===== config.mk =====
export PLATFORM = asap7
export DESIGN_NAME = id_ex_stage_flat
export DESIGN_NICKNAME = d
export VERILOG_FILES = /design/src/rtl/id_ex_stage_pkg.sv /design/src/rtl/id_ex_stage_if.sv /design/src/rtl/id_ex_stage_load_use_detector.sv /design/src/rtl/id_ex_stage.sv /design/src/flat_wrapper.sv
export SDC_FILE = /design/constraint.sdc
export NUM_CORES = 1
export LEC_CHECK = 0
export ABC_AREA = 1
export BUFFER_PORTS_ARGS = -buffer_cell BUFx2_ASAP7_75t_R
export CORE_MARGIN = 1.5
export CORE_UTILIZATION = 45
export CORNER = TC
export CTS_CLUSTER_DIAMETER = 20
export CTS_CLUSTER_SIZE = 20
export DETAILED_ROUTE_END_ITERATION = 6
export GPL_ROUTABILITY_DRIVEN = 0
export GPL_TIMING_DRIVEN = 0
export PLACE_DENSITY_LB_ADDON = 0.2
export SYNTH_ARGS = -nofsm -noshare
export SYNTH_HDL_FRONTEND = slang
export SYNTH_SLANG_ARGS = --single-unit

===== constraint.sdc =====
# times in ps, capacitances in fF
create_clock -name clk -period 550 [get_ports clk]
set_clock_uncertainty 10 [all_clocks]
set_input_delay 0 -clock clk [delete_from_list [all_inputs] [get_ports clk]]
set_output_delay 0 -clock clk [all_outputs]
set_load 2 [all_outputs]

===== src/rtl/id_ex_stage_pkg.sv =====
// Shared constants for the ID/EX stage: default widths, ALU operation
// encodings and the hardwired zero register index.
package id_ex_stage_pkg;

  localparam int DEFAULT_LEN_DATA  = 32;
  localparam int DEFAULT_NB_REG    = 5;
  localparam int DEFAULT_NB_ALUOP  = 4;
  localparam int DEFAULT_NB_STALLC = 32;

  // Register $0 always reads zero; writes to it are discarded.
  localparam int REG_ZERO = 0;

  typedef enum logic [DEFAULT_NB_ALUOP-1:0] {
    ALU_ADD = 4'd0,
    ALU_SUB = 4'd1,
    ALU_AND = 4'd2,
    ALU_OR  = 4'd3,
    ALU_XOR = 4'd4,
    ALU_NOR = 4'd5,
    ALU_SLT = 4'd6,
    ALU_SLL = 4'd7,
    ALU_SRL = 4'd8,
    ALU_SRA = 4'd9,
    ALU_LUI = 4'd10
  } alu_op_e;

endpackage


===== src/rtl/id_ex_stage_if.sv =====
// Bundle between the decode side (master) and the ID/EX pipeline register
// (slave): decoded instruction fields in, registered EX fields and stall out.
interface id_ex_stage_if
  import id_ex_stage_pkg::*;
#(
  parameter int LEN_DATA  = DEFAULT_LEN_DATA,
  parameter int NB_REG    = DEFAULT_NB_REG,
  parameter int NB_ALUOP  = DEFAULT_NB_ALUOP,
  parameter int NB_STALLC = DEFAULT_NB_STALLC
);

  logic                enable;
  logic                flush;

  logic                id_valid;
  logic [NB_REG-1:0]   id_rs;
  logic [NB_REG-1:0]   id_rt;
  logic [NB_REG-1:0]   id_rd;
  logic [LEN_DATA-1:0] id_rs_data;
  logic [LEN_DATA-1:0] id_rt_data;
  logic [LEN_DATA-1:0] id_imm;
  logic [LEN_DATA-1:0] id_pc_plus4;
  logic                id_reg_write;
  logic                id_mem_read;
  logic                id_mem_write;
  logic                id_mem_to_reg;
  logic                id_alu_src;
  logic                id_reg_dst;
  logic [NB_ALUOP-1:0] id_alu_op;

  logic                ex_valid;
  logic [NB_REG-1:0]   ex_rs;
  logic [NB_REG-1:0]   ex_rt;
  logic [NB_REG-1:0]   ex_rd;
  logic [LEN_DATA-1:0] ex_rs_data;
  logic [LEN_DATA-1:0] ex_rt_data;
  logic [LEN_DATA-1:0] ex_imm;
  logic [LEN_DATA-1:0] ex_pc_plus4;
  logic                ex_reg_write;
  logic                ex_mem_read;
  logic                ex_mem_write;
  logic                ex_mem_to_reg;
  logic                ex_alu_src;
  logic                ex_reg_dst;
  logic [NB_ALUOP-1:0] ex_alu_op;
  logic [NB_REG-1:0]   ex_wr_reg;

  logic                 stall;
  logic [NB_STALLC-1:0] stall_count;

  modport master (
    output enable, flush, id_valid, id_rs, id_rt, id_rd,
           id_rs_data, id_rt_data, id_imm, id_pc_plus4,
           id_reg_write, id_mem_read, id_mem_write, id_mem_to_reg,
           id_alu_src, id_reg_dst, id_alu_op,
    input  ex_valid, ex_rs, ex_rt, ex_rd, ex_rs_data, ex_rt_data,
           ex_imm, ex_pc_plus4, ex_reg_write, ex_mem_read, ex_mem_write,
           ex_mem_to_reg, ex_alu_src, ex_reg_dst, ex_alu_op, ex_wr_reg,
           stall, stall_count
  );

  modport slave (
    input  enable, flush, id_valid, id_rs, id_rt, id_rd,
           id_rs_data, id_rt_data, id_imm, id_pc_plus4,
           id_reg_write, id_mem_read, id_mem_write, id_mem_to_reg,
           id_alu_src, id_reg_dst, id_alu_op,
    output ex_valid, ex_rs, ex_rt, ex_rd, ex_rs_data, ex_rt_data,
           ex_imm, ex_pc_plus4, ex_reg_write, ex_mem_read, ex_mem_write,
           ex_mem_to_reg, ex_alu_src, ex_reg_dst, ex_alu_op, ex_wr_reg,
           stall, stall_count
  );

endinterface


===== src/rtl/id_ex_stage_load_use_detector.sv =====
// Load-use hazard detector: a load sitting in EX whose destination is read
// by the instruction in ID cannot be forwarded in time, so ID must wait.
module load_use_detector
  import id_ex_stage_pkg::*;
#(
  parameter int NB_REG = DEFAULT_NB_REG
) (
  input  logic              ex_valid,
  input  logic              ex_mem_read,
  input  logic [NB_REG-1:0] ex_wr_reg,
  input  logic [NB_REG-1:0] id_rs,
  input  logic [NB_REG-1:0] id_rt,
  input  logic              id_valid,
  input  logic              flush,
  output logic              stall
);

  logic hazard;

  // Hazard term, then gate it: a squashed or empty ID slot needs no stall.
  always_comb begin
    hazard = ex_valid & ex_mem_read & (ex_wr_reg != NB_REG'(REG_ZERO)) &
             ((ex_wr_reg == id_rs) | (ex_wr_reg == id_rt));
    stall  = hazard & id_valid & ~flush;
  end

endmodule


===== src/rtl/id_ex_stage.sv =====
// ID/EX pipeline register with load-use bubble insertion and a saturating
// count of inserted bubbles for the debug unit.
module id_ex_stage
  import id_ex_stage_pkg::*;
#(
  parameter int LEN_DATA  = DEFAULT_LEN_DATA,
  parameter int NB_REG    = DEFAULT_NB_REG,
  parameter int NB_ALUOP  = DEFAULT_NB_ALUOP,
  parameter int NB_STALLC = DEFAULT_NB_STALLC
) (
  input  logic         clk,
  input  logic         rst_n,
  id_ex_stage_if.slave bus
);

  logic                stall;
  logic [NB_REG-1:0]   id_dest;

  logic                nxt_valid;
  logic [NB_REG-1:0]   nxt_rs, nxt_rt, nxt_rd, nxt_wr_reg;
  logic [LEN_DATA-1:0] nxt_rs_data, nxt_rt_data, nxt_imm, nxt_pc_plus4;
  logic                nxt_reg_write, nxt_mem_read, nxt_mem_write;
  logic                nxt_mem_to_reg, nxt_alu_src, nxt_reg_dst;
  logic [NB_ALUOP-1:0] nxt_alu_op;

  logic                ex_valid;
  logic [NB_REG-1:0]   ex_rs, ex_rt, ex_rd, ex_wr_reg;
  logic [LEN_DATA-1:0] ex_rs_data, ex_rt_data, ex_imm, ex_pc_plus4;
  logic                ex_reg_write, ex_mem_read, ex_mem_write;
  logic                ex_mem_to_reg, ex_alu_src, ex_reg_dst;
  logic [NB_ALUOP-1:0] ex_alu_op;

  logic [NB_STALLC-1:0] stall_count;

  load_use_detector #(.NB_REG(NB_REG)) u_load_use_detector (
    .ex_valid    (ex_valid),
    .ex_mem_read (ex_mem_read),
    .ex_wr_reg   (ex_wr_reg),
    .id_rs       (bus.id_rs),
    .id_rt       (bus.id_rt),
    .id_valid    (bus.id_valid),
    .flush       (bus.flush),
    .stall       (stall)
  );

  assign id_dest = bus.id_reg_dst ? bus.id_rd : bus.id_rt;

  // Next EX contents: a bubble (all zero) on flush or stall, otherwise the
  // ID fields, with control bits only for a real instruction and the
  // register write suppressed when the destination is $0.
  always_comb begin
    nxt_valid      = 1'b0;
    nxt_rs         = '0;
    nxt_rt         = '0;
    nxt_rd         = '0;
    nxt_wr_reg     = '0;
    nxt_rs_data    = '0;
    nxt_rt_data    = '0;
    nxt_imm        = '0;
    nxt_pc_plus4   = '0;
    nxt_reg_write  = 1'b0;
    nxt_mem_read   = 1'b0;
    nxt_mem_write  = 1'b0;
    nxt_mem_to_reg = 1'b0;
    nxt_alu_src    = 1'b0;
    nxt_reg_dst    = 1'b0;
    nxt_alu_op     = '0;
    if (!bus.flush && !stall) begin
      nxt_rs       = bus.id_rs;
      nxt_rt       = bus.id_rt;
      nxt_rd       = bus.id_rd;
      nxt_wr_reg   = id_dest;
      nxt_rs_data  = bus.id_rs_data;
      nxt_rt_data  = bus.id_rt_data;
      nxt_imm      = bus.id_imm;
      nxt_pc_plus4 = bus.id_pc_plus4;
      if (bus.id_valid) begin
        nxt_valid      = 1'b1;
        nxt_reg_write  = bus.id_reg_write & (id_dest != NB_REG'(REG_ZERO));
        nxt_mem_read   = bus.id_mem_read;
        nxt_mem_write  = bus.id_mem_write;
        nxt_mem_to_reg = bus.id_mem_to_reg;
        nxt_alu_src    = bus.id_alu_src;
        nxt_reg_dst    = bus.id_reg_dst;
        nxt_alu_op     = bus.id_alu_op;
      end
    end
  end

  // Pipeline register: advances only while the debug unit enables stepping.
  always_ff @(posedge clk or negedge rst_n) begin
    if (!rst_n) begin
      ex_valid      <= 1'b0;
      ex_rs         <= '0;
      ex_rt         <= '0;
      ex_rd         <= '0;
      ex_wr_reg     <= '0;
      ex_rs_data    <= '0;
      ex_rt_data    <= '0;
      ex_imm        <= '0;
      ex_pc_plus4   <= '0;
      ex_reg_write  <= 1'b0;
      ex_mem_read   <= 1'b0;
      ex_mem_write  <= 1'b0;
      ex_mem_to_reg <= 1'b0;
      ex_alu_src    <= 1'b0;
      ex_reg_dst    <= 1'b0;
      ex_alu_op     <= '0;
    end else if (bus.enable) begin
      ex_valid      <= nxt_valid;
      ex_rs         <= nxt_rs;
      ex_rt         <= nxt_rt;
      ex_rd         <= nxt_rd;
      ex_wr_reg     <= nxt_wr_reg;
      ex_rs_data    <= nxt_rs_data;
      ex_rt_data    <= nxt_rt_data;
      ex_imm        <= nxt_imm;
      ex_pc_plus4   <= nxt_pc_plus4;
      ex_reg_write  <= nxt_reg_write;
      ex_mem_read   <= nxt_mem_read;
      ex_mem_write  <= nxt_mem_write;
      ex_mem_to_reg <= nxt_mem_to_reg;
      ex_alu_src    <= nxt_alu_src;
      ex_reg_dst    <= nxt_reg_dst;
      ex_alu_op     <= nxt_alu_op;
    end
  end

  // Count load-use bubbles actually inserted, sticking at all-ones.
  always_ff @(posedge clk or negedge rst_n) begin
    if (!rst_n) begin
      stall_count <= '0;
    end else if (bus.enable && stall && (stall_count != '1)) begin
      stall_count <= stall_count + NB_STALLC'(1);
    end
  end

  assign bus.ex_valid      = ex_valid;
  assign bus.ex_rs         = ex_rs;
  assign bus.ex_rt         = ex_rt;
  assign bus.ex_rd         = ex_rd;
  assign bus.ex_wr_reg     = ex_wr_reg;
  assign bus.ex_rs_data    = ex_rs_data;
  assign bus.ex_rt_data    = ex_rt_data;
  assign bus.ex_imm        = ex_imm;
  assign bus.ex_pc_plus4   = ex_pc_plus4;
  assign bus.ex_reg_write  = ex_reg_write;
  assign bus.ex_mem_read   = ex_mem_read;
  assign bus.ex_mem_write  = ex_mem_write;
  assign bus.ex_mem_to_reg = ex_mem_to_reg;
  assign bus.ex_alu_src    = ex_alu_src;
  assign bus.ex_reg_dst    = ex_reg_dst;
  assign bus.ex_alu_op     = ex_alu_op;
  assign bus.stall         = stall;
  assign bus.stall_count   = stall_count;

endmodule


===== src/flat_wrapper.sv =====
// flat-port wrapper written by rule: the top's interface ports become plain ports
module id_ex_stage_flat import id_ex_stage_pkg::*;
#(
  parameter int LEN_DATA  = DEFAULT_LEN_DATA,
  parameter int NB_REG    = DEFAULT_NB_REG,
  parameter int NB_ALUOP  = DEFAULT_NB_ALUOP,
  parameter int NB_STALLC = DEFAULT_NB_STALLC
)
  (clk, rst_n, bus_enable, bus_flush, bus_id_valid, bus_id_rs, bus_id_rt, bus_id_rd, bus_id_rs_data, bus_id_rt_data, bus_id_imm, bus_id_pc_plus4, bus_id_reg_write, bus_id_mem_read, bus_id_mem_write, bus_id_mem_to_reg, bus_id_alu_src, bus_id_reg_dst, bus_id_alu_op, bus_ex_valid, bus_ex_rs, bus_ex_rt, bus_ex_rd, bus_ex_rs_data, bus_ex_rt_data, bus_ex_imm, bus_ex_pc_plus4, bus_ex_reg_write, bus_ex_mem_read, bus_ex_mem_write, bus_ex_mem_to_reg, bus_ex_alu_src, bus_ex_reg_dst, bus_ex_alu_op, bus_ex_wr_reg, bus_stall, bus_stall_count);
  id_ex_stage_if #(.LEN_DATA(LEN_DATA), .NB_REG(NB_REG), .NB_ALUOP(NB_ALUOP), .NB_STALLC(NB_STALLC)) bus_i ();
  input  logic clk;
  input  logic rst_n;
  input wire logic [$bits(bus_i.enable)-1:0] bus_enable;
  input wire logic [$bits(bus_i.flush)-1:0] bus_flush;
  input wire logic [$bits(bus_i.id_valid)-1:0] bus_id_valid;
  input wire logic [$bits(bus_i.id_rs)-1:0] bus_id_rs;
  input wire logic [$bits(bus_i.id_rt)-1:0] bus_id_rt;
  input wire logic [$bits(bus_i.id_rd)-1:0] bus_id_rd;
  input wire logic [$bits(bus_i.id_rs_data)-1:0] bus_id_rs_data;
  input wire logic [$bits(bus_i.id_rt_data)-1:0] bus_id_rt_data;
  input wire logic [$bits(bus_i.id_imm)-1:0] bus_id_imm;
  input wire logic [$bits(bus_i.id_pc_plus4)-1:0] bus_id_pc_plus4;
  input wire logic [$bits(bus_i.id_reg_write)-1:0] bus_id_reg_write;
  input wire logic [$bits(bus_i.id_mem_read)-1:0] bus_id_mem_read;
  input wire logic [$bits(bus_i.id_mem_write)-1:0] bus_id_mem_write;
  input wire logic [$bits(bus_i.id_mem_to_reg)-1:0] bus_id_mem_to_reg;
  input wire logic [$bits(bus_i.id_alu_src)-1:0] bus_id_alu_src;
  input wire logic [$bits(bus_i.id_reg_dst)-1:0] bus_id_reg_dst;
  input wire logic [$bits(bus_i.id_alu_op)-1:0] bus_id_alu_op;
  output wire logic [$bits(bus_i.ex_valid)-1:0] bus_ex_valid;
  output wire logic [$bits(bus_i.ex_rs)-1:0] bus_ex_rs;
  output wire logic [$bits(bus_i.ex_rt)-1:0] bus_ex_rt;
  output wire logic [$bits(bus_i.ex_rd)-1:0] bus_ex_rd;
  output wire logic [$bits(bus_i.ex_rs_data)-1:0] bus_ex_rs_data;
  output wire logic [$bits(bus_i.ex_rt_data)-1:0] bus_ex_rt_data;
  output wire logic [$bits(bus_i.ex_imm)-1:0] bus_ex_imm;
  output wire logic [$bits(bus_i.ex_pc_plus4)-1:0] bus_ex_pc_plus4;
  output wire logic [$bits(bus_i.ex_reg_write)-1:0] bus_ex_reg_write;
  output wire logic [$bits(bus_i.ex_mem_read)-1:0] bus_ex_mem_read;
  output wire logic [$bits(bus_i.ex_mem_write)-1:0] bus_ex_mem_write;
  output wire logic [$bits(bus_i.ex_mem_to_reg)-1:0] bus_ex_mem_to_reg;
  output wire logic [$bits(bus_i.ex_alu_src)-1:0] bus_ex_alu_src;
  output wire logic [$bits(bus_i.ex_reg_dst)-1:0] bus_ex_reg_dst;
  output wire logic [$bits(bus_i.ex_alu_op)-1:0] bus_ex_alu_op;
  output wire logic [$bits(bus_i.ex_wr_reg)-1:0] bus_ex_wr_reg;
  output wire logic [$bits(bus_i.stall)-1:0] bus_stall;
  output wire logic [$bits(bus_i.stall_count)-1:0] bus_stall_count;
  assign bus_i.enable = bus_enable;
  assign bus_i.flush = bus_flush;
  assign bus_i.id_valid = bus_id_valid;
  assign bus_i.id_rs = bus_id_rs;
  assign bus_i.id_rt = bus_id_rt;
  assign bus_i.id_rd = bus_id_rd;
  assign bus_i.id_rs_data = bus_id_rs_data;
  assign bus_i.id_rt_data = bus_id_rt_data;
  assign bus_i.id_imm = bus_id_imm;
  assign bus_i.id_pc_plus4 = bus_id_pc_plus4;
  assign bus_i.id_reg_write = bus_id_reg_write;
  assign bus_i.id_mem_read = bus_id_mem_read;
  assign bus_i.id_mem_write = bus_id_mem_write;
  assign bus_i.id_mem_to_reg = bus_id_mem_to_reg;
  assign bus_i.id_alu_src = bus_id_alu_src;
  assign bus_i.id_reg_dst = bus_id_reg_dst;
  assign bus_i.id_alu_op = bus_id_alu_op;
  assign bus_ex_valid = bus_i.ex_valid;
  assign bus_ex_rs = bus_i.ex_rs;
  assign bus_ex_rt = bus_i.ex_rt;
  assign bus_ex_rd = bus_i.ex_rd;
  assign bus_ex_rs_data = bus_i.ex_rs_data;
  assign bus_ex_rt_data = bus_i.ex_rt_data;
  assign bus_ex_imm = bus_i.ex_imm;
  assign bus_ex_pc_plus4 = bus_i.ex_pc_plus4;
  assign bus_ex_reg_write = bus_i.ex_reg_write;
  assign bus_ex_mem_read = bus_i.ex_mem_read;
  assign bus_ex_mem_write = bus_i.ex_mem_write;
  assign bus_ex_mem_to_reg = bus_i.ex_mem_to_reg;
  assign bus_ex_alu_src = bus_i.ex_alu_src;
  assign bus_ex_reg_dst = bus_i.ex_reg_dst;
  assign bus_ex_alu_op = bus_i.ex_alu_op;
  assign bus_ex_wr_reg = bus_i.ex_wr_reg;
  assign bus_stall = bus_i.stall;
  assign bus_stall_count = bus_i.stall_count;
  id_ex_stage #(.LEN_DATA(LEN_DATA), .NB_REG(NB_REG), .NB_ALUOP(NB_ALUOP), .NB_STALLC(NB_STALLC)) u_core (.clk(clk), .rst_n(rst_n), .bus(bus_i));
endmodule

=== After elaboration in Yosys (flattened, before gate mapping) ===
Cells that the tools add are included.

* Bits in registers: 191
* Input bits: 158
* Output and inout port bits: 192
* Word-level logic and storage cells: 61

* $add $sub $neg: 1
* Equality and inequality tests: 3
* Mux-type cells: 25
* Bitwise logic cells: 8
* Reduce and logical (&&, ||, !) cells: 7

{| class="wikitable"
|+ Operator list
! kind !! count
|-
| $mux W32 || 4
|-
| $add A32 B1 Y32 const B || 1
|-
| $ne A32 B32 Y1 const B || 1
|-
| $mux W5 || 5
|-
| $mux W1 || 14
|-
| $eq A5 B5 Y1 || 2
|-
| $reduce_bool A5 Y1 || 2
|-
| $mux W4 || 2
|-
| $and A1 B1 Y1 || 6
|-
| $logic_and A1 B1 Y1 || 3
|-
| $logic_not A1 Y1 || 2
|-
| $not A1 Y1 || 1
|-
| $or A1 B1 Y1 || 1
|}

=== Logic depth before layout (Yosys ltp) ===
Gate-level depths: netlist of run 1.

* Depth after elaboration: 8
* Depth in mapped cells: 9
* Depth with buffers taken out: 9

=== Cells and area by module ===
From an unflattened synthesis of run 1, not the netlist that was laid out.

* Cells, all modules: 856
* Area total of the unflattened synthesis: 134.238 µm²

{| class="wikitable"
|+ Modules (own cells, without submodules)
! module !! instances !! cells each !! area an instance (µm²)
|-
| id_ex_stage || 1 || 834 || 131.380
|-
| load_use_detector || 1 || 22 || 2.858
|}

=== Worst setup path before layout of run 1 ===
Ideal clock, no wire load.

* Path kind: register to register
* Start: register u_core.stall_count[11] (netlist: u_core.bus.stall_count[11])
* End: register u_core.stall_count[8] (netlist: u_core.bus.stall_count[8])
* Setup time: 23.5 ps
* Arrival: 274.2 ps
* Data required time: 516.5 ps
* Path slack: 242.3 ps
* Cell stages (with the launch flop): 10
* Period minus slack after synthesis: 307.7 ps
* Cell sequence: DFFASRHQNx1 -> NOR2x1 -> NAND2x1 -> NOR2x1 -> NAND2x2 -> NOR3x2 -> NOR3x2 -> BUFx3 -> NAND2x1 -> NAND2x1

* Cells in the longest elaborated chain, start to end: 2

{| class="wikitable"
|+ RTL lines
! element !! line !! source
|-
| from (decl) || id_ex_stage.sv:33 || <nowiki>logic [NB_STALLC-1:0] stall_count;</nowiki>
|-
| from (signal assigned) || id_ex_stage.sv:134 || <nowiki>stall_count <= stall_count + NB_STALLC'(1);</nowiki>
|-
| $ne A32 B32 Y1 || id_ex_stage.sv:133 || <nowiki>end else if (bus.enable && stall && (stall_count != '1)) begin</nowiki>
|-
| $logic_and A1 B1 Y1 || id_ex_stage.sv:133 ||
|}

No other way between the ends.
A chain may end at the register's enable or synchronous reset.

=== Final worst setup path of run 1 ===
* Start: register u_core.ex_wr_reg[0] (netlist: u_core.bus.ex_wr_reg[0])
* End: register u_core.ex_pc_plus4[2] (netlist: u_core.bus.ex_pc_plus4[2])

* Cells in the longest elaborated chain, start to end: 8

{| class="wikitable"
|+ RTL lines
! element !! line !! source
|-
| from (decl) || id_ex_stage.sv:27 || <nowiki>logic [NB_REG-1:0] ex_rs, ex_rt, ex_rd, ex_wr_reg;</nowiki>
|-
| from (signal assigned) || id_ex_stage.sv:114 || <nowiki>ex_wr_reg <= nxt_wr_reg;</nowiki>
|-
| $eq A5 B5 Y1 / $reduce_bool A5 Y1 (equally long branches) || id_ex_stage_load_use_detector.sv:23, id_ex_stage_load_use_detector.sv:22 ||
|-
| $or A1 B1 Y1 / $and A1 B1 Y1 (equally long branches) || id_ex_stage_load_use_detector.sv:23, id_ex_stage_load_use_detector.sv:22 ||
|-
| $and A1 B1 Y1 (*) || id_ex_stage_load_use_detector.sv:22 || <nowiki>hazard = ex_valid & ex_mem_read & (ex_wr_reg != NB_REG'(REG_ZERO)) &</nowiki>
|-
| $and A1 B1 Y1 (*) (2 in a row) || id_ex_stage_load_use_detector.sv:24 || <nowiki>stall = hazard & id_valid & ~flush;</nowiki>
|-
| $logic_not A1 Y1 (*) || id_ex_stage.sv:68 || <nowiki>if (!bus.flush && !stall) begin</nowiki>
|-
| $logic_and A1 B1 Y1 (*) || id_ex_stage.sv:68 ||
|-
| $mux W32 (*) || id_ex_stage.sv:68 ||
|-
| to (signal assigned) || id_ex_stage.sv:118 || <nowiki>ex_pc_plus4 <= nxt_pc_plus4;</nowiki>
|-
| to (decl) || id_ex_stage.sv:28 || <nowiki>logic [LEN_DATA-1:0] ex_rs_data, ex_rt_data, ex_imm, ex_pc_plus4;</nowiki>
|}

Mark *: on every way between the ends. The rest lies on a longest branch, timed or not.

==> results.ini, run 1 <==
[critical_path]
crit_path_max_incr_delay_ps=84
cp_max_fo=10
required_ps=609
end_kind=flop
worstReg2RegEnd=u_core.bus.ex_pc_plus4[2]
start_kind=flop
path_buf_inv=3
path_cells=XOR2x2, NAND3x1, NOR2x1, OAI21x1, NAND2x2, BUFx6f, BUFx12f, OAI22x1, BUFx2
crit_family=flip-flops
cp.depth=9
arrival_ps=421
r2r_setup_slack_ps=188
worstSetupPathType=reg2reg
slowest_stage=DFFASRHQNx1
reg2reg_from=u_core.bus.ex_wr_reg[0]
reg2reg_depth=9

[synthesis]
yosysTopAreaCellShare=0.471
synth_comb_area_leader=simple AND/OR/NAND/NOR gates
ys.flop_type=DFFASRHQNx1
yosys.area_share.xor_xnor=0.0365
synth_area_leaders=DFFASRHQNx1, OAI22x1, NAND2x1, INVx1, NOR2x1
ys_seq_area_frac=0.471
synthesis.instances=1041
async_reset_ff_frac=1.00
synth_fa_ha_area_frac=0
syn_avg_cell_area_sq_um=0.148
syn_area_sq_um=154
ys.warnings.count=1
synth_cell_type_count=26
synth-seq-cells=191
synth_largest_area_cell=DFFASRHQNx1
synth_compound_area_frac=0.188
synthSimpleGateAreaFrac=0.199

[die]
ioPinCount=350
die-width_microns=21.5
start_util=0.454
fp.coreArea_sq_um=339
rows=68
die_y_microns=21.5
dieArea_sq_um=462

[placed_design]
io_buffers=349
place_hpwl_microns=3100

[power]
power_frac_seq=0.339
total_power_uw=988
vdd_drop_max_uv=2320
p_per_area_nw_per_um2=3870
switching_share=0.360
intPower_uw=632
power_frac_comb=0.323
p_clk_frac=0.339
p_switching_uw=356
p_leak_nw=192

[routing]
vias_per_cell=6.21
firstDrtPassIters=4
wl_per_cell_microns=2.12
drtIter0Drc=283
num_vias=15686
drc=0
drtAntennaViolNets=0
drt-total-wl_microns=5360

[timing]
rsz0062_at_grt=false
finalMaxSlewViolations=0
min_period_ps=362
tightest_slew_ps=290
max_slew_margin=0.0952
setup_viol=0
hold_viol_final=29
max_clock_freq_mhz=2770
timing.hold.ws_ps=-10.4
fin_setup_tns_ps=0
finalCritPeriodShare=0.657

[global_routing]
grt_pass1_vias=12467
globalRouteTotalUtil=0.112
grt_max_degree=53
grt_pass1_wl_microns=6590
grt_overflow=0

[job]
maxCapViolCount=0

[run_status]
status=finished, violations left
violations=hold timing

[finish]
antennaDiodeCount=0
drive_gt1_frac=0.536
nFillCells=1387
final_nets=2533
areaGrowthSynthToFinish_pct=66.3

[clock_network]
cts_tree=built
root_buffer=BUFx4
cts_max_level=4
clockBufferDepth=2
cts_setup_buffers=0
cts_made_buffers=17
clkSlewWorstSetupHoldPaths_ps=19
clkLatencyLatePin_ps=90
clock_sinks=191

[min_path]
hold_depth=7
min_to=u_core.bus.ex_pc_plus4[18]
min_path_type=in2reg
min_from=bus_id_pc_plus4[18]

==> per-stage QoR <==
step                worst slack, ps  instances  utilization  instance area [sq um]  hold WS [ps]
floorplan                       242       1231            -                    162         -31.2
global placement                183       1716        0.565                    191          13.2
detailed placement              208       1719        0.569                    193         -5.78
CTS                             194       2103        0.663                    225         -80.8
global route                    176       2524        0.754                    256         -14.5
finish                          188       2524        0.754                    256         -10.4
==> layout by cell type (no fill, tap or decap), drive strengths merged <==
cell type,n
OAI21,34
AND3,5
AOI21,22
XOR2,32
AND4,3
OR2,4
XNOR2,3
NAND3,4
CKINVDC,6
DFFASRHQN,191
INV,207
AND2,12
TIEHI,191
OR3,3
BUF,1207
NOR2,66
NAND2,236
NOR3,4
OAI22,148
AO21,10
==> tightest hold or removal path, stage by stage <==
cell and delay, ps:
BUFx2 15, BUFx2 18, BUFx2 18, NAND2x1 10, BUFx2 18, OAI22x1 7
BUFx2 17
==> area by class of cell <==
cell class | instances | area, sq um | area share
repair buffers | 1125 | 83.2 | 0.325
flip-flops and latches | 191 | 72.4 | 0.283
multi-input cells | 586 | 65.3 | 0.255
inverters | 200 | 8.79 | 0.0344
tie cells | 191 | 8.35 | 0.0327
plain buffers | 63 | 7.28 | 0.0285
well taps | 136 | 3.97 | 0.0155
clock buffers | 19 | 3.78 | 0.0148
clock inverters | 13 | 2.65 | 0.0104
==> kinds of logic after synthesis <==
| logic type | count (synthesis) |
|---|---|
| simple gates | 337 |
| buf+inv | 263 |
| compound gates | 214 |
| flops | 191 |
| xor+xnor | 35 |
| other cells | 1 |
==> routing by layer <==
| layer | wire length, microns | track usage | share of wire |
|---|---|---|---|
| M7 | 0 | 0 | 0 |
| M6 | 1 | 0 | 0.00019 |
| M5 | 239 | 0.0306 | 0.045 |
| M4 | 646 | 0.0530 | 0.12 |
| M3 | 2840 | 0.231 | 0.53 |
| M2 | 1630 | 0.236 | 0.30 |
==> repair_timing <==
action / 4_1_cts / 5_1_grt
endpoints found under the hold margin: 339 / 189
gates resized for setup: 0 / 0
hold buffers: 352 / 421
==> power by group through the flow <==
stage / clock network [mW] / logic [mW] / registers [mW]
after floorplan: 0 / 0.125 / 0.337
after global placement: 0 / 0.201 / 0.340
after detailed placement: 0 / 0.206 / 0.340
after CTS: 0.335 / 0.253 / 0.333
after global routing: 0.346 / 0.330 / 0.336
final: 0.335 / 0.319 / 0.335
==> worst max-delay path by stage <==
stage / from / end / slack (ps)
after floorplan: u_core.bus.stall_count[11] / u_core.bus.stall_count[8] / 242
after global placement: rst_n / u_core.bus.ex_rs_data[29] / 183
after detailed placement: u_core.bus.stall_count[11] / u_core.bus.stall_count[24] / 208
after CTS: u_core.bus.ex_wr_reg[0] / u_core.bus.ex_rs_data[22] / 194
after global routing: u_core.bus.ex_wr_reg[0] / u_core.bus.ex_rs_data[18] / 176
final: u_core.bus.ex_wr_reg[0] / u_core.bus.ex_pc_plus4[2] / 188
==> synth_stat cells, types with 4 or more instances <==
cell / instances
NAND3x1: 4
OR2x2: 4
XOR2x2: 32
NOR2x1: 64
AND2x2: 12
AOI21x1: 22
INVx1: 197
BUFx2: 39
BUFx12f: 13
BUFx3: 10
NAND2x1: 233
OAI21x1: 34
AND3x1: 5
AO21x1: 10
OAI22x1: 148
DFFASRHQNx1: 191
(Power assumes the default switching activity.)
==> run 2: changes to the inputs <==
==> constraint.sdc (replaced) <==
# times in ps, capacitances in fF
create_clock -name clk -period 300 [get_ports clk]
set_clock_uncertainty 10 [all_clocks]
set_input_delay 0 -clock clk [delete_from_list [all_inputs] [get_ports clk]]
set_output_delay 0 -clock clk [all_outputs]
set_load 2 [all_outputs]
==> run 2 against run 1 <==
Core utilization rose by 2.0 points. Fmax rose by 13%. Design area rose by 2.6%. Critical path depth did not move. Non-clock buffer count rose by 54. Die area did not move. The run ends with hold timing, setup timing unresolved. Sequential share of layout area fell by 0.72 points.
==> results.ini, run 2 (synthesis gave the netlist of run 1 again) <==
[routing]
num_vias=16128
firstDrtPassIters=4
drtAntennaViolNets=0
vias_per_cell=6.26
drtIter0Drc=304
drt-total-wl_microns=5620
drc=0
wl_per_cell_microns=2.18

[placed_design]
dp_slack_ps=-38.0
io_buffers=349
place_area_sq_um=193
place_hpwl_microns=3090

[clock_network]
clockBufferDepth=2
clkSlewWorstSetupHoldPaths_ps=18
clock_sinks=191
cts_max_level=4
cts_made_buffers=17
cts_tree=built
clkLatencyLatePin_ps=88
root_buffer=BUFx4

[timing]
hold_viol_final=1
max_clock_freq_mhz=3130
finalMaxSlewViolations=0
max_slew_margin=0.364
min_period_ps=319
finalCritPeriodShare=1.06
rsz0062_at_grt=true
fin_setup_tns_ps=-2008
worst_slack_ps=-19.2
tightest_slew_ps=204
setup_viol=181
timing.hold.ws_ps=-19.6

[finish]
nFillCells=1313
ff_latch_area_sq_um=72.4
final_nets=2587
areaGrowthSynthToFinish_pct=70.6
multi_input_area_sq_um=65.5
final_cell_mix=BUFx2, NAND2x1, INVx1
mostFrequentLayoutCell=BUFx2
utilization=0.774
antennaDiodeCount=0
stdcell_area_sq_um=262
drive_gt1_frac=0.548

[critical_path]
arrival_ps=376
worstSetupPathType=reg2reg
r2r_setup_slack_ps=-19
critPathLaunch=u_core.bus.ex_wr_reg[1]
start_kind=flop
reg2reg_from=u_core.bus.ex_wr_reg[1]
worstReg2RegEnd=u_core.bus.stall_count[13]
end_kind=flop
reg2reg_depth=9
endpoint=u_core.bus.stall_count[13]
cp_max_fo=10
required_ps=357

[power]
vdd_drop_max_uv=4470
p_leak_nw=202
total_power_mw=1.82
p_per_area_nw_per_um2=6950

[die]
die_y_microns=21.5
rows=68
fp.coreArea_sq_um=339
start_util=0.454
die-width_microns=21.5
ioPinCount=350
dieArea_sq_um=462

[min_path]
min_path_type=in2reg
hold_depth=6

[global_routing]
grt_pass1_vias=12513
grt_max_degree=73
globalRouteTotalUtil=0.116
grt_overflow=0
grt_pass1_wl_microns=6760

[run_status]
status=finished, violations left
violations=hold timing, setup timing

[job]
maxCapViolCount=0

-- run 2: final cells by class --
type,count,share of cell area
plain buffers,63,0.0303
multi-input cells,586,0.250
repair buffers,1179,0.342
inverters,200,0.0335
flip-flops and latches,191,0.276
clock buffers,24,0.0169
well taps,136,0.0151
tie cells,191,0.0318
clock inverters,8,0.00478
-- run 2: worst min path at each step --
stage	startpoint	end	slack, ps
3_3_place_gp	bus_id_rt_data[31]	u_core.bus.ex_rt_data[31]	14
5_1_grt	bus_id_reg_write	u_core.bus.ex_reg_write	-25
6_report	bus_id_reg_write	u_core.bus.ex_reg_write	-20
4_1_cts	bus_id_imm[8]	u_core.bus.ex_imm[8]	-79
3_5_place_dp	rst_n	u_core.bus.stall_count[24]	5
2_1_floorplan	rst_n	u_core.bus.ex_alu_op[0]	-31
-- run 2: metrics by stage --
stage	hold slack (ps)	instances
2_1_floorplan	-31.2	1231
3_3_place_gp	13.5	1716
3_5_place_dp	4.60	1718
4_1_cts	-79.0	2137
5_1_grt	-25.1	2578
6_report	-19.6	2578
-- run 2: report_power, final --
group	switching, mW	internal (mW)
clock network	0.298	0.317
registers	0.0436	0.570
logic	0.288	0.306
total	0.631	1.19
-- run 2: what timing repair did --
item | in CTS | in global routing
endpoints found under the hold margin | 381 | 190
hold buffers | 358 | 431
cloned | 10 | 3
setup endpoints to repair | 191 | 189
setup buffers | 19 | 7
pin swaps | 3 | 0
-- run 2: routing by layer --
layer	wire [microns]	GRT usage	share of wire
M7	0	0	0
M4	706	0.0475	0.13
M3	2950	0.239	0.52
M5	285	0.0360	0.051
M2	1680	0.245	0.30
M6	0	0	0
-- run 2: critical path: stages (launching register included) --
cell,delay [ps]
DFFASRHQNx1,78
XOR2x2,41
NAND2x2,14
NOR2x1,14
NAND2x1,14
AOI21x1,18
NAND2x1,34
BUFx4f,39
OAI21x1,16
NAND2x1,16
